File: config.mk
export PLATFORM = ihp-sg13g2
export DESIGN_NAME = blt_update_ctrl
export DESIGN_NICKNAME = d
export VERILOG_FILES = /design/src/rtl/blt_update_ctrl.sv
export SDC_FILE = /design/constraint.sdc
export NUM_CORES = 1
export LEC_CHECK = 0
export BUFFER_PORTS_ARGS = -buffer_cell sg13g2_buf_2
export CAP_MARGIN = 20
export CORE_ASPECT_RATIO = 1.4
export CORE_MARGIN = 25
export CORE_UTILIZATION = 30
export CTS_BUF_LIST = sg13g2_buf_8 sg13g2_buf_16
export DETAILED_ROUTE_END_ITERATION = 10
export GPL_ROUTABILITY_DRIVEN = 0
export PLACE_DENSITY_LB_ADDON = 0.1
export SLEW_MARGIN = 30
export SYNTH_ARGS = -nofsm -noshare
export SYNTH_HDL_FRONTEND = slang
export SYNTH_SLANG_ARGS = --single-unit
export TNS_END_PERCENT = 50
File: constraint.sdc
create_clock -name clk -period 1.67 [get_ports clk]
set_input_delay 0.0835 -clock clk [delete_from_list [all_inputs] [get_ports clk]]
set_output_delay 0.0835 -clock clk [all_outputs]
set_load 0.05 [all_outputs]
File: src/rtl/blt_update_ctrl.sv
// Write-side controller for the branch lookup table: two-requester round-robin
// intake, in-order update FIFO, one BLT write per cycle, and a drain/clear/ack flush.
module blt_update_ctrl #(
    parameter int ADDR_WIDTH = 32,
    parameter int FIFO_DEPTH = 4,
    parameter int CNT_WIDTH  = 3
) (
    input  logic                  clk,
    input  logic                  reset,
    input  logic                  a_valid,
    input  logic [ADDR_WIDTH-1:0] a_key,
    input  logic [ADDR_WIDTH-1:0] a_val,
    input  logic                  a_hit,
    output logic                  a_ready,
    input  logic                  b_valid,
    input  logic [ADDR_WIDTH-1:0] b_key,
    input  logic [ADDR_WIDTH-1:0] b_val,
    input  logic                  b_hit,
    output logic                  b_ready,
    input  logic                  flush_req,
    output logic                  flush_done,
    output logic                  blt_write,
    output logic [ADDR_WIDTH-1:0] blt_key,
    output logic [ADDR_WIDTH-1:0] blt_val,
    output logic                  blt_hit,
    output logic                  blt_clear,
    output logic [CNT_WIDTH-1:0]  occupancy,
    output logic                  busy
);

    localparam int PTR_W = CNT_WIDTH - 1;
    localparam logic [CNT_WIDTH-1:0] FULL_CNT = CNT_WIDTH'(FIFO_DEPTH);

    typedef enum logic [1:0] {
        ST_IDLE  = 2'd0,
        ST_DRAIN = 2'd1,
        ST_CLEAR = 2'd2,
        ST_DONE  = 2'd3
    } state_t;

    state_t                 state_q, state_d;
    logic [CNT_WIDTH-1:0]   cnt_q, cnt_d;
    logic [PTR_W-1:0]       wr_ptr_q, wr_ptr_d;
    logic [PTR_W-1:0]       rd_ptr_q, rd_ptr_d;
    logic                   prio_q, prio_d;
    logic                   write_q, write_d;
    logic [ADDR_WIDTH-1:0]  key_q, key_d;
    logic [ADDR_WIDTH-1:0]  val_q, val_d;
    logic                   hit_q, hit_d;
    logic                   clear_q, clear_d;
    logic                   done_q, done_d;

    logic [ADDR_WIDTH-1:0]  key_mem_q [FIFO_DEPTH];
    logic [ADDR_WIDTH-1:0]  val_mem_q [FIFO_DEPTH];
    logic                   hit_mem_q [FIFO_DEPTH];

    logic                   accept_ok_s;
    logic                   push_s;
    logic                   pop_s;
    logic [ADDR_WIDTH-1:0]  push_key_s;
    logic [ADDR_WIDTH-1:0]  push_val_s;
    logic                   push_hit_s;

    // Full is judged on current occupancy only; a same-cycle pop does not open a slot.
    assign accept_ok_s = (state_q == ST_IDLE) && !flush_req && (cnt_q != FULL_CNT);
    assign a_ready     = accept_ok_s && a_valid && (!b_valid || !prio_q);
    assign b_ready     = accept_ok_s && b_valid && (!a_valid || prio_q);
    assign push_s      = (a_valid && a_ready) || (b_valid && b_ready);
    assign pop_s       = (cnt_q != {CNT_WIDTH{1'b0}});
    assign push_key_s  = a_ready ? a_key : b_key;
    assign push_val_s  = a_ready ? a_val : b_val;
    assign push_hit_s  = a_ready ? a_hit : b_hit;

    // FIFO bookkeeping, arbitration priority and issue-register next state
    always_comb begin
        cnt_d    = cnt_q;
        wr_ptr_d = wr_ptr_q;
        rd_ptr_d = rd_ptr_q;
        prio_d   = prio_q;
        write_d  = 1'b0;
        key_d    = key_q;
        val_d    = val_q;
        hit_d    = hit_q;
        if (push_s && !pop_s) begin
            cnt_d = cnt_q + CNT_WIDTH'(1);
        end else if (!push_s && pop_s) begin
            cnt_d = cnt_q - CNT_WIDTH'(1);
        end else begin
            cnt_d = cnt_q;
        end
        if (push_s) begin
            wr_ptr_d = wr_ptr_q + PTR_W'(1);
        end else begin
            wr_ptr_d = wr_ptr_q;
        end
        if (pop_s) begin
            rd_ptr_d = rd_ptr_q + PTR_W'(1);
            write_d  = 1'b1;
            key_d    = key_mem_q[rd_ptr_q];
            val_d    = val_mem_q[rd_ptr_q];
            hit_d    = hit_mem_q[rd_ptr_q];
        end else begin
            rd_ptr_d = rd_ptr_q;
        end
        // Priority passes to whichever requester was not just served.
        if (a_valid && a_ready) begin
            prio_d = 1'b1;
        end else if (b_valid && b_ready) begin
            prio_d = 1'b0;
        end else begin
            prio_d = prio_q;
        end
    end

    // Flush sequencer next state; clear/done pulses trail their state by one cycle
    always_comb begin
        state_d = state_q;
        clear_d = (state_q == ST_CLEAR);
        done_d  = (state_q == ST_DONE);
        case (state_q)
            ST_IDLE: begin
                if (flush_req) begin
                    state_d = ST_DRAIN;
                end else begin
                    state_d = ST_IDLE;
                end
            end
            ST_DRAIN: begin
                // Wait until the last write has actually been presented to the BLT.
                if ((cnt_q == {CNT_WIDTH{1'b0}}) && !write_q) begin
                    state_d = ST_CLEAR;
                end else begin
                    state_d = ST_DRAIN;
                end
            end
            ST_CLEAR: state_d = ST_DONE;
            ST_DONE:  state_d = ST_IDLE;
            default:  state_d = ST_IDLE;
        endcase
    end

    // Control and output registers with synchronous active-low reset
    always_ff @(posedge clk) begin
        if (!reset) begin
            state_q  <= ST_IDLE;
            cnt_q    <= {CNT_WIDTH{1'b0}};
            wr_ptr_q <= {PTR_W{1'b0}};
            rd_ptr_q <= {PTR_W{1'b0}};
            prio_q   <= 1'b0;
            write_q  <= 1'b0;
            key_q    <= {ADDR_WIDTH{1'b0}};
            val_q    <= {ADDR_WIDTH{1'b0}};
            hit_q    <= 1'b0;
            clear_q  <= 1'b0;
            done_q   <= 1'b0;
        end else begin
            state_q  <= state_d;
            cnt_q    <= cnt_d;
            wr_ptr_q <= wr_ptr_d;
            rd_ptr_q <= rd_ptr_d;
            prio_q   <= prio_d;
            write_q  <= write_d;
            key_q    <= key_d;
            val_q    <= val_d;
            hit_q    <= hit_d;
            clear_q  <= clear_d;
            done_q   <= done_d;
        end
    end

    // FIFO storage; contents are don't-care while the occupancy count says empty
    always_ff @(posedge clk) begin
        if (push_s && reset) begin
            key_mem_q[wr_ptr_q] <= push_key_s;
            val_mem_q[wr_ptr_q] <= push_val_s;
            hit_mem_q[wr_ptr_q] <= push_hit_s;
        end
    end

    assign blt_write  = write_q;
    assign blt_key    = key_q;
    assign blt_val    = val_q;
    assign blt_hit    = hit_q;
    assign blt_clear  = clear_q;
    assign flush_done = done_q;
    assign occupancy  = cnt_q;
    assign busy       = (state_q != ST_IDLE) || (cnt_q != {CNT_WIDTH{1'b0}}) || write_q;

endmodule
Yosys cells after proc, flatten, opt, wreduce, memory -nomap -nowiden --
Memories as Yosys holds them, arrays and structs flattened. A register that Yosys moved wholly into a read port is not among the register bits. Index checks and enable logic that the tools add are counted.
Storage, ports and cells: bits in registers 13, memory bits (writable) 260, bits of input ports 135, output and inout port bits 74, memories 3
Operators by class: $add $sub $neg 4, equal/unequal tests 4, multiplexer cells 13, reduce and logical (&&, ||, !) cells 33
Memory list:
- key_mem_q | words 4, bits a word 32, read ports 1, clocked after memory_dff 1, wr ports 1, RTL line 53 | logic [ADDR_WIDTH-1:0] key_mem_q [FIFO_DEPTH];
- val_mem_q | words 4, bits a word 32, read ports 1, clocked after memory_dff 1, wr ports 1, RTL line 54 | logic [ADDR_WIDTH-1:0] val_mem_q [FIFO_DEPTH];
- hit_mem_q | words 4, bits a word 1, read ports 1, clocked after memory_dff 1, wr ports 1, RTL line 55 | logic hit_mem_q [FIFO_DEPTH];
Operators by type and width (count):
- 2-to-1 mux 32 bit | 2
- logical AND 1 bit | 12
- logical NOT 1 bit | 10
- case mux 2 bit (4 select lines) | 1
- 2-to-1 mux 1 bit | 7
- 2-to-1 mux 3 bit | 2
- nonzero test 2 bit | 3
- logical OR 1 bit | 5
- adder 2 x 1 -> 2 bit, second input constant | 2
- equality test 2 bit, second input constant | 2
- adder 3 x 1 -> 3 bit, second input constant | 1
- logical NOT 3 bit | 1
- inequality test 3 bit, second input constant | 1
- nonzero test 3 bit | 1
- subtractor 3 x 1 -> 3 bit, second input constant | 1
- equality test 2 x 1 -> 1 bit, second input constant | 1
- logical NOT 2 bit | 1
- 2-to-1 mux 2 bit | 1

Logic depth before layout (Yosys ltp) --
Gate-level depths: netlist of the first run.
depth in word-level cells 11, mapped depth 10, gate-level depth less buffers 4

Worst setup path before layout of the first run --
OpenSTA, ideal clock, no wires.
path type register -> output, start register cnt_q[0] (netlist: occupancy[0]), end output port b_ready, arrival time 1.333 ns, path slack 0.254 ns, stages on the path, launching flop included 9, buffers on the path 5, cell sequence dfrbpq_1 -> buf_4 -> nor2_2 -> a21o_1 -> buf_8 -> buf_16 -> buf_16 -> buf_8 -> nor2_1
On the way: word-level cells in the longest chain between the ends 4
RTL lines:
- from (decl) | RTL line 42 | logic [CNT_WIDTH-1:0] cnt_q, cnt_d;
- from (signal assigned) | RTL line 146 | cnt_q <= {CNT_WIDTH{1'b0}};
- from (signal assigned) | RTL line 158 | cnt_q <= cnt_d;
- inequality test 3 bit | RTL line 65 | assign accept_ok_s = (state_q == ST_IDLE) && !flush_req && (cnt_q != FULL_CNT);
- logical AND 1 bit | RTL line 65
- logical AND 1 bit (2 in series) | RTL line 67 | assign b_ready = accept_ok_s && b_valid && (!a_valid || prio_q);
- to (decl) | RTL line 19 | output logic b_ready,
Every way passes these cells.

Worst setup path after layout of the first run --
start register state_q[1], end register state_q[0]
On the way: word-level cells in the longest chain between the ends 2, elaborated cells between the ends (all ways) 5
RTL lines:
- from (decl) | RTL line 41 | state_t state_q, state_d;
- from (signal assigned) | RTL line 157 | state_q <= state_d;
- equality test 2 bit (tied with other cells) | RTL line 120 | case (state_q)
- case mux 2 bit (4 select lines) * | RTL line 120
Mark *: on every way between the ends. The rest lies on a longest branch, timed or not. A chain may end at the register's enable or synchronous reset.

==> results of run 1 <==
logic make-up (layout without fill, tap and decap cells):
group,after synthesis,after routing,synth area share
AOI/OAI and AO/OA,531,531,0.153
xor gates and xnor gates,3,3,0.00127
buffers and inverters,455,792,0.125
DFF,338,338,0.481
muxes,65,65,0.0720
other,1,338,0.000211
and+or+nand+nor,492,492,0.168
stage by stage:
| step | power, mW | worst slack, ns | instance area [um2] | hold WS (ns) |
|---|---|---|---|---|
| 2_1_floorplan | 18.4 | 0.254 | 36900 | 0.251 |
| 3_3_place_gp | 19.7 | 0.174 | 38100 | 0.275 |
| 3_5_place_dp | 19.8 | 0.151 | 38100 | 0.275 |
| 4_1_cts | 27.6 | -0.0254 | 41000 | 0.000333 |
| 5_1_grt | 28.6 | -0.0746 | 41200 | 0.00510 |
| 6_report | 27.4 | -0.00454 | 41200 | 0.0552 |
power by group through the flow:
stage          clock [mW]  sequential, mW  combinational, mW
2_1_floorplan           0            15.0               3.40
3_3_place_gp            0            14.9               4.84
3_5_place_dp            0            14.9               4.87
4_1_cts              7.83            14.8               4.92
5_1_grt              8.15            15.0               5.44
6_report             7.70            14.8               4.89
tightest hold or removal path, cell delays in order:
cell and delay (ns):
buf_2 0.06, o21ai_1 0.09, a21oi_1 0.07
registers in the layout, indices dropped and copies added (netlist names):
register and count:
blt_write 1, state_q 2, blt_hit 1, blt_clear 1, key_mem_q 128, wr_ptr_q 2
rd_ptr_q 2, hit_mem_q 4, blt_val 32, occupancy 3, blt_key 32, prio_q 1
flush_done 1, val_mem_q 128
worst max path at each step:
stage / start / to / slack [ns] / depth (start not counted)
5_1_grt: state_q[1]$_SDFF_PN0_ / state_q[0]$_SDFF_PN0_ / -0.07 / 17
3_5_place_dp: wr_ptr_q[0]$_SDFFE_PN0P_ / val_mem_q[1][8]$_DFFE_PP_ / 0.15 / 7
6_report: state_q[1]$_SDFF_PN0_ / state_q[0]$_SDFF_PN0_ / -0.005 / 17
3_3_place_gp: wr_ptr_q[0]$_SDFFE_PN0P_ / val_mem_q[1][8]$_DFFE_PP_ / 0.17 / 7
2_1_floorplan: occupancy[0]$_SDFFE_PN0P_ / b_ready / 0.25 / 8
4_1_cts: state_q[0]$_SDFF_PN0_ / a_ready / -0.03 / 8
layout make-up:
class / count / area, um2
Inverter: 202 / 1100
Fill cell: 7358 / 72200
Multi-Input combinational cell: 1091 / 13600
Timing Repair Buffer: 532 / 4880
Sequential cell: 338 / 16600
Clock buffer: 58 / 2630
Tie cell: 338 / 2450
cells in the mapped netlist, types with 4 or more instances:
| cell | number |
|---|---|
| buf_1 | 52 |
| dfrbpq_1 | 338 |
| o21ai_1 | 70 |
| buf_4 | 32 |
| nand2_1 | 133 |
| a21oi_1 | 291 |
| mux4_1 | 65 |
| a21oi_2 | 38 |
| nor2_1 | 6 |
| buf_16 | 7 |
| buf_8 | 39 |
| or2_1 | 4 |
| inv_1 | 201 |
| nor3_2 | 210 |
| nor3_1 | 120 |
| a22oi_1 | 130 |
| buf_2 | 123 |
layer usage:
layer   wire (um)  share of wire
Metal5          0              0
Metal4        880         0.0098
Metal3      42300           0.47
Metal2      46700           0.52
what timing repair did:
| action | 4_1_cts | 5_1_grt |
|---|---|---|
| gates resized for setup | 6 | 8 |
| endpoints found under the hold margin | 58 | 0 |
| hold buffers | 19 | 0 |
| setup buffers | 0 | 19 |
| endpoints found under the setup margin | 3 | 15 |
| pin swaps | 1 | 3 |
==> metrics, run 1 <==
Synth area leaders=dfrbpq_1 48%, nor3_2 10%, a21oi_1 7.7%; most common cell after layout, fill and taps aside=tiehi; Slowest-stage cell, CP=dfrbpq_1; DRT Pass-1 Iters=5; Hold Crit Start=b_val[14]; largest net degree at the start of global routing=9; Cells after Synth=1,885; Post-Place Cells=2,463; NetSw=6.23 mW; number of diodes=0; Synth area leader=dfrbpq_1; Synth cell types=31; die width=about 340 um; Synth top area share=0.481; post-route core utilization=0.363; clock sinks=338; GR Util All Layers=0.0770; number of global-route vias before repair=16,700; Metal2 usage=0.182; critical path's largest stage delay=~0.23 ns; Std-Cell Rows=105; Flop pwr share=0.541; RSZ-0062 raised after global routing=yes; Fmax achieved=between 500 and 600 MHz; initial antenna violation count=0; max-fanout violation count=0; io pins=roughly 210; layout overhead on the synthesized area=19.7%; GRT busiest layer=Metal2; via count of the routed design=15,100; post-synthesis sequential area ratio=0.481; post-route ant nets=0; Top FF cell, synth=dfrbpq_1; DRC Markers=0; Int Pwr=roughly 21 mW; Avg WL per Cell=between 30 and 40 um; MaxCap Viol Count=0; Num CTS Buffers=52; n_taps=0; minimum clock period after layout=roughly 1.7 ns; worst-skew pair later-pin latency=0.29 ns; Worst Hold Endpoint=val_mem_q[2][14]$_DFFE_PP_; status=complete, but fails checks; Max VDD drop=between 10 and 15 mV; R2R setup slack=-0.005 ns; slew margin rel.=0.796; Starting DRT DRC Count=664; vias per cell=5.88; CP delay by family, top=buffers and inverters; port bufs=208; pwr dens=665 mW/mm2; crit path kind=flip-flop to flip-flop; Sw Ratio=0.227; setup TNS=-0.00454 ns; Logic pwr share=0.178; commonest non-fill, non-tap cells in the layout=338 x tiehi, 337 x dfrbpq_1, 291 x a21oi_1, 274 x buf_2; Die Ht=451 um; Clock Pin Slew Worst Setup and Hold Paths=0.03 ns; crit path DAT=~1.8 ns; share of layout cells above drive strength 1=0.241; total die area=0.152 mm2; Final Max Slew Viols=0; Final Hold Viols=0; # nets final=between 2,000 and 3,000; final period utilization=1.00; Detailed Route WL=between 80,000 and 90,000 um; Worst Hold Depth=3; final cell count without fillers=~2,600; setup violators final=1; Yosys reg bits=338; Syn Std Cell Area=0.0344 mm2; Syn Area/Cell=18.3 um2; Worst Reg-to-Reg Cells=17; CP Max Fanout=5; Worst Setup End Kind=flip-flop; Crit path top cell by count=buf_1; nature of the critical path startpoint=flip-flop; total core area=roughly 0.11 mm2; FF-to-FF Start=state_q[1]$_SDFF_PN0_; setup slack after layout=-0.00454 ns; GRT overflow=0; Bufs on Longest Clock Path=3; GR Util Metal3=0.130; Initial Utilization=0.304; Metal4 global-route usage=0.000139; Clock Power Share=0.281; WP buf/inv=15; synth warn=1; required time worst endpoint=~1.8 ns; global-route wire length before repair=131,000 um; LEAKAGE=between 4000 and 5000 nW; clock skew=0.00633 ns; Clock Tree Root=buf_16; CTS tree=done; failing checks=negative setup slack; H-tree levels=3; Least-Margin Pin Slew=between 0.5 and 0.6 ns; Hold/Removal Path Class=primary input to flip-flop; critical path, cell by cell=or3_1 -> buf_1 -> buf_1 -> buf_1 -> buf_1 -> buf_1 -> buf_1 -> buf_1 -> buf_1 -> buf_1 -> buf_1 -> buf_1 -> buf_1 -> buf_1 -> buf_1 -> buf_1 -> and3_1; RR Endpoint=state_q[0]$_SDFF_PN0_; detailed placement HPWL=70,200 um
Power figures use the tool's default switching activity.
==> run 2: changes to the inputs <==
- ABC_AREA: default -> 1
- CTS_CLUSTER_SIZE: default -> 6
==> run 2 against run 1 <==
  * The flow finishes with violations (max-fanout violations)
  * Fmax rose by 11%
  * Critical path depth shrank 6
  * Final cell count grew 6.8%
  * Setup slack better by 0.16 ns
  * Wire length fell by 22%
  * Count of clock-buffer cells in the layout up 23
  * First-iteration DRC count decreased by 29%
  * Clock skew decreased by 0.00072 ns
  * Sequential share of layout area grew 2.0 points
  * Critical path type unchanged
  * Largest power group unchanged
==> metrics, run 2 <==
GR Util All Layers=0.0671; Starting DRT DRC Count=472; Num CTS Buffers=74; Die Ht=428 um; status=complete, but fails checks; max-fanout violation count=1; Least-Margin Pin Slew=0.358 ns; Syn Area/Cell=15.5 um2; clock skew=0.00561 ns; Metal2 WL=37,900 um; Std-Cell Rows=99; Synth top area share=0.541; failing checks=max-fanout violations; RR Endpoint=val_mem_q[2][4]$_DFFE_PP_; nature of the critical path startpoint=flip-flop; routed wl Metal3=~32,000 um; die width=320 um; R2R setup slack=0.16 ns; total die area=approximately 0.14 mm2; LEAKAGE=around 4000 nW; detailed placement HPWL=55,600 um; mux cell area share after synthesis=0.0385; Hold/Removal Path Class=primary input to flip-flop; Worst Hold Depth=5; Slowest-stage cell, CP=dfrbpq_1; required time worst endpoint=1.87 ns; Syn Std Cell Area=approximately 0.031 mm2; synth warn=1; Cells after Synth=about 2,000; pwr dens=835 mW/mm2; final cell count without fillers=~2,700; WP buf/inv=3; Synth area leader=dfrbpq_1; post-synthesis sequential area ratio=0.541; DR WL Metal4=556 um; critical path's largest stage delay=0.21 ns; io pins=209; Final Hold Viols=0; setup violators final=0; setup TNS=0 ns; Clock Pin Slew Worst Setup and Hold Paths=0.02 ns; crit path DAT=1.71 ns; worst-skew pair later-pin latency=between 0.3 and 0.4 ns; Worst Setup End Kind=flip-flop; post-route ant nets=0; vias per cell=5.07; critical path, cell by cell=nor2_2 -> nand2_2 -> nor2_2 -> o21ai_1 -> nor2_2 -> nand3_1 -> buf_4 -> inv_8 -> buf_1 -> nand2_1 -> nand2_1; Detailed Route WL=between 70,000 and 80,000 um; Hold Crit Start=a_valid; Worst Hold Endpoint=wr_ptr_q[0]$_SDFFE_PN0P_; Initial Utilization=0.304; RSZ-0062 raised after global routing=yes; Clock Tree Root=buf_16; Bufs on Longest Clock Path=3; final period utilization=0.906; complex-gate fraction of the synthesized area=0.102; Min Hold Slack=a little under 0.1 ns; DRT Pass-1 Iters=5; Fmax achieved=roughly 660 MHz; final instance area=0.0393 mm2; Area after DPL=0.0353 mm2; largest registers=key_mem_q: 128 flops, val_mem_q: 128 flops; CP delay by family, top=simple AND/OR/NAND/NOR gates; Yosys reg bits=about 340; Avg WL per Cell=25.8 um; post-route core utilization=0.390; slew margin rel.=0.857; share of layout cells above drive strength 1=0.146; Max VDD drop=21.6 mV; MaxCap Viol Count=0; via count of the routed design=approximately 14,000; global-route wire length before repair=105,000 um; FF-to-FF Start=state_q[0]$_SDFF_PN0_; clock sinks=338; Final Max Slew Viols=0; DRC Markers=0; crit path kind=flip-flop to flip-flop; port bufs=roughly 210; total core area=about 0.1 mm2; post-synthesis simple-gate area fraction=0.235; largest net degree at the start of global routing=17; Top FF cell, synth=dfrbpq_1; Synth cell types=26; Synth area leaders=dfrbpq_1 54%, nand2_1 20%, a21oi_1 4.0%; Post-Place Cells=~2,600; CP Max Fanout=8; number of global-route vias before repair=~15,000; CTS tree=done; number of diodes=0; # nets final=2,862; GRT overflow=0; largest family of logic cells by synthesized area=simple AND/OR/NAND/NOR gates; XOR/XNOR Fraction of Synth Area=0; H-tree levels=4; most common cell in the netlist=nand2_1; commonest non-fill, non-tap cells in the layout=859 x nand2_1, 338 x dfrbpq_1, 338 x tiehi, 275 x buf_2, 165 x buf_1; n_taps=0; minimum clock period after layout=1.51 ns; top post-synthesis cells by count=860 x nand2_1, 338 x dfrbpq_1, 143 x inv_1, 134 x a21oi_1, 131 x o21ai_1; layout overhead on the synthesized area=28.2%; Worst Reg-to-Reg Cells=11; Crit path top cell by count=nor2_2; most common cell after layout, fill and taps aside=nand2_1; initial antenna violation count=0
==> run 2: cell types whose count changed in the layout (fill, tap and decap cells not counted), moves of 63 or more <==
| cell | delta |
|---|---|
| a21oi_1 | -157 |
| nand2b_1 | +63 |
| mux2_1 | +65 |
| nor3_1 | -111 |
| nand2_1 | +726 |
| a22oi_1 | -65 |
| mux4_1 | -65 |
| nor3_2 | -207 |
==> run 2: how the worst max path moves through the flow <==
| stage | from | to | slack (ns) | cells after the start |
|---|---|---|---|---|
| 2_1_floorplan | occupancy[2]$_SDFFE_PN0P_ | key_mem_q[1][0]$_DFFE_PP_ | 0.38 | 13 |
| 3_3_place_gp | state_q[0]$_SDFF_PN0_ | key_mem_q[1][0]$_DFFE_PP_ | -0.06 | 10 |
| 3_5_place_dp | state_q[0]$_SDFF_PN0_ | key_mem_q[2][0]$_DFFE_PP_ | -0.07 | 10 |
| 4_1_cts | occupancy[2]$_SDFFE_PN0P_ | val_mem_q[2][18]$_DFFE_PP_ | 0.06 | 11 |
| 5_1_grt | state_q[0]$_SDFF_PN0_ | val_mem_q[2][22]$_DFFE_PP_ | -0.01 | 10 |
| 6_report | state_q[0]$_SDFF_PN0_ | val_mem_q[2][4]$_DFFE_PP_ | 0.16 | 11 |
==> run 2: area by class of cell <==
cell class                      instances  area [um2]
Tie cell                              338        2450
Sequential cell                       338       16600
Clock inverter                          1        10.9
Clock buffer                           81        3670
Fill cell                            6506       61500
Timing Repair Buffer                  469        4240
Multi-Input combinational cell       1359       11500
Inverter                              147         827
==> run 2: logic make-up after synthesis <==
group	Yosys count
AOI/OAI and AO/OA	331
buffers and inverters	282
and+or+nand+nor	963
DFF	338
muxes	65
other	1
==> run 2: layer usage <==
| metal | up-vias | global-route usage | share of wire |
|---|---|---|---|
| Metal5 | - | 0 | 0 |
| Metal4 | 0 | 0 | 0.0079 |
| Metal3 | 88 | 0.112 | 0.46 |
| Metal2 | 6043 | 0.161 | 0.54 |
| Metal1 | 7734 | - | - |
==> run 2: report_power, final <==
group          total (mW)  switching, mW  internal (mW)
clock                10.0           2.96           7.03
sequential           15.4          0.860           14.5
combinational        7.42           4.64           2.78
==> run 2: worst reg2reg max path: cells and delay by family (launching register included) <==
family	cells	stage delay [ns]
and+or+nand+nor	7	0.60
AOI/OAI and AO/OA	1	0.12
buffers and inverters	3	0.45
DFF	1	0.21
==> run 2: timing repair <==
| item | 4_1_cts | 5_1_grt |
|---|---|---|
| setup buffers | 14 | 12 |
| setup endpoints to repair | 85 | 115 |
| pin swaps | 11 | 13 |
| hold buffers | 1 | 0 |
| gates resized for setup | 1 | 9 |
| endpoints found under the hold margin | 1 | 0 |
==> run 2: stage by stage <==
step                      power, mW  setup WS [ns]
after floorplan                20.3          0.381
after global placement         22.9        -0.0603
after detailed placement       23.0        -0.0719
after CTS                      33.1         0.0627
after global routing           34.4        -0.0118
final                          32.8          0.156
==> run 3: changes to the inputs <==
- ABC_AREA: 1 -> 0
==> run 3 against run 2 <==
  * The run still ends with max-fanout violations unresolved
  * Sequential power down 4%
  * Critical path depth up 6
  * Power down 8.7%
  * Clock power about the same
  * Highest routed layer unchanged
==> metrics, run 3 (synthesis gave the netlist of run 1 again) <==
Crit path top cell by count=buf_1; via count of the routed design=~15,000; LEAKAGE=about 4600 nW; total core area=0.113 mm2; Least-Margin Pin Slew=0.492 ns; Final Max Slew Viols=0; critical path's largest stage delay=0.21 ns; largest registers=key_mem_q: 128 flops, val_mem_q: 128 flops; Flop pwr share=0.496; io pins=around 210; clock sinks=338; Worst Setup End Kind=flip-flop; GR Util All Layers=0.0782; final period utilization=0.987; required time worst endpoint=1.86 ns; CTS tree=done; Die Ht=451 um; post-route ant nets=0; slew margin rel.=0.804; # nets final=2,759; DRT Pass-1 Iters=4; Bufs on Longest Clock Path=3; clock skew=0.0180 ns; minimum clock period after layout=1.65 ns; GRT overflow=0; Post-Place Cells=2,463; Hold/Removal Path Class=primary input to flip-flop; DRC Markers=0; Clock Tree Root=buf_16; critical path, cell by cell=or3_1 -> buf_1 -> buf_1 -> buf_1 -> buf_1 -> buf_1 -> buf_1 -> buf_1 -> buf_1 -> buf_1 -> buf_1 -> buf_1 -> buf_1 -> buf_1 -> buf_1 -> buf_1 -> and3_1; crit path kind=flip-flop to flip-flop; Int Pwr=23.2 mW; status=complete, but fails checks; detailed placement HPWL=~70,000 um; pwr dens=between 600 and 700 mW/mm2; number of global-route vias before repair=~17,000; MaxCap Viol Count=0; global-route wire length before repair=133,000 um; die width=336 um; n_taps=0; Detailed Route WL=91,100 um; R2R setup slack=0.02 ns; Initial Utilization=0.304; H-tree levels=4; setup violators final=0; Min Hold Slack=roughly 0.054 ns; final cell count without fillers=2,630; failing checks=max-fanout violations; Starting DRT DRC Count=about 630; NetSw=roughly 6.7 mW; Slowest-stage cell, CP=dfrbpq_2; RSZ-0062 raised after global routing=yes; Fmax achieved=607 MHz; total die area=~0.15 mm2; Max VDD drop=13.7 mV; commonest non-fill, non-tap cells in the layout=338 x tiehi, 336 x dfrbpq_1, 291 x a21oi_1, 273 x buf_2, 212 x buf_1; Logic pwr share=0.166; largest net degree at the start of global routing=17; port bufs=208; worst-skew pair later-pin latency=0.33 ns; most common cell after layout, fill and taps aside=tiehi; Final Hold Viols=0; CP delay by family, top=buffers and inverters; WP buf/inv=15; final total power=29.9 mW; setup TNS=0 ns; max-fanout violation count=1; Avg WL per Cell=34.6 um; post-route core utilization=0.379; vias per cell=5.82; initial antenna violation count=0; crit path DAT=1.84 ns; Sw Ratio=0.223; share of layout cells above drive strength 1=0.244; layout overhead on the synthesized area=25.0%; nature of the critical path startpoint=flip-flop; number of diodes=0; Std-Cell Rows=105; Clock Pin Slew Worst Setup and Hold Paths=around 0.020 ns; CP Max Fanout=7; Clock Power Share=0.338; Num CTS Buffers=74
## run 3: changes by cell type in the layout (fill, tap and decap cells not counted), moves of 66 or more
| cell | before | now |
|---|---|---|
| nor3_1 | 9 | 120 |
| a21oi_1 | 134 | 291 |
| dlygate4sd3_1 | 1 | 67 |
| nand2_1 | 859 | 133 |
| nor3_2 | 3 | 210 |
## run 3: area by class of cell
type | instances | area [um2]
Fill cell | 7233 | 70300
Sequential cell | 338 | 16600
Multi-Input combinational cell | 1091 | 13600
Timing Repair Buffer | 579 | 5640
Clock buffer | 81 | 3670
Tie cell | 338 | 2450
Inverter | 202 | 1100
Clock inverter | 1 | 10.9
## run 3: repair_timing
action	in CTS	in global routing
setup buffers	0	18
hold endpoints to repair	200	1
pin swaps	2	2
resized for setup	10	4
setup endpoints to repair	3	13
cloned	0	0
hold buffers	66	1
## run 3: final timing paths
check                             startpoint                         end  depth (start not counted)
setup / recovery       state_q[0]$_SDFF_PN0_       state_q[0]$_SDFF_PN0_                         17
hold / removal                      b_val[1]   val_mem_q[2][1]$_DFFE_PP_                          3
setup reg to reg       state_q[0]$_SDFF_PN0_       state_q[0]$_SDFF_PN0_                         17
hold reg to reg   key_mem_q[3][13]$_DFFE_PP_  key_mem_q[3][13]$_DFFE_PP_                          2
## run 3: through the flow
stage          setup WS, ns  cell area, um2
6_report             0.0214           43000
2_1_floorplan         0.254           36900
4_1_cts              0.0110           42900
3_3_place_gp          0.174           38100
3_5_place_dp          0.151           38100
5_1_grt             -0.0682           43000
## run 3: worst register-to-register path, delay by kind of cell, from the launching register on
kind / cells / stage delay (ns)
buffers and inverters: 15 / 1.07
AND/OR/NAND/NOR: 2 / 0.25
flip-flops: 1 / 0.21
## run 3: power groups by stage
stage,Clock (mW),Combinational (mW),Sequential (mW)
floorplan,0,3.40,15.0
global placement,0,4.84,14.9
detailed placement,0,4.87,14.9
CTS,10.2,5.00,14.9
global route,10.6,5.52,15.0
finish,10.1,4.96,14.8
## run 3: metal layers
metal	track usage	vias to the layer above	wire length, um
Metal1	-	8024	-
Metal4	0.000139	0	749
Metal3	0.131	128	42500
Metal2	0.186	7148	47800
Metal5	0	-	0
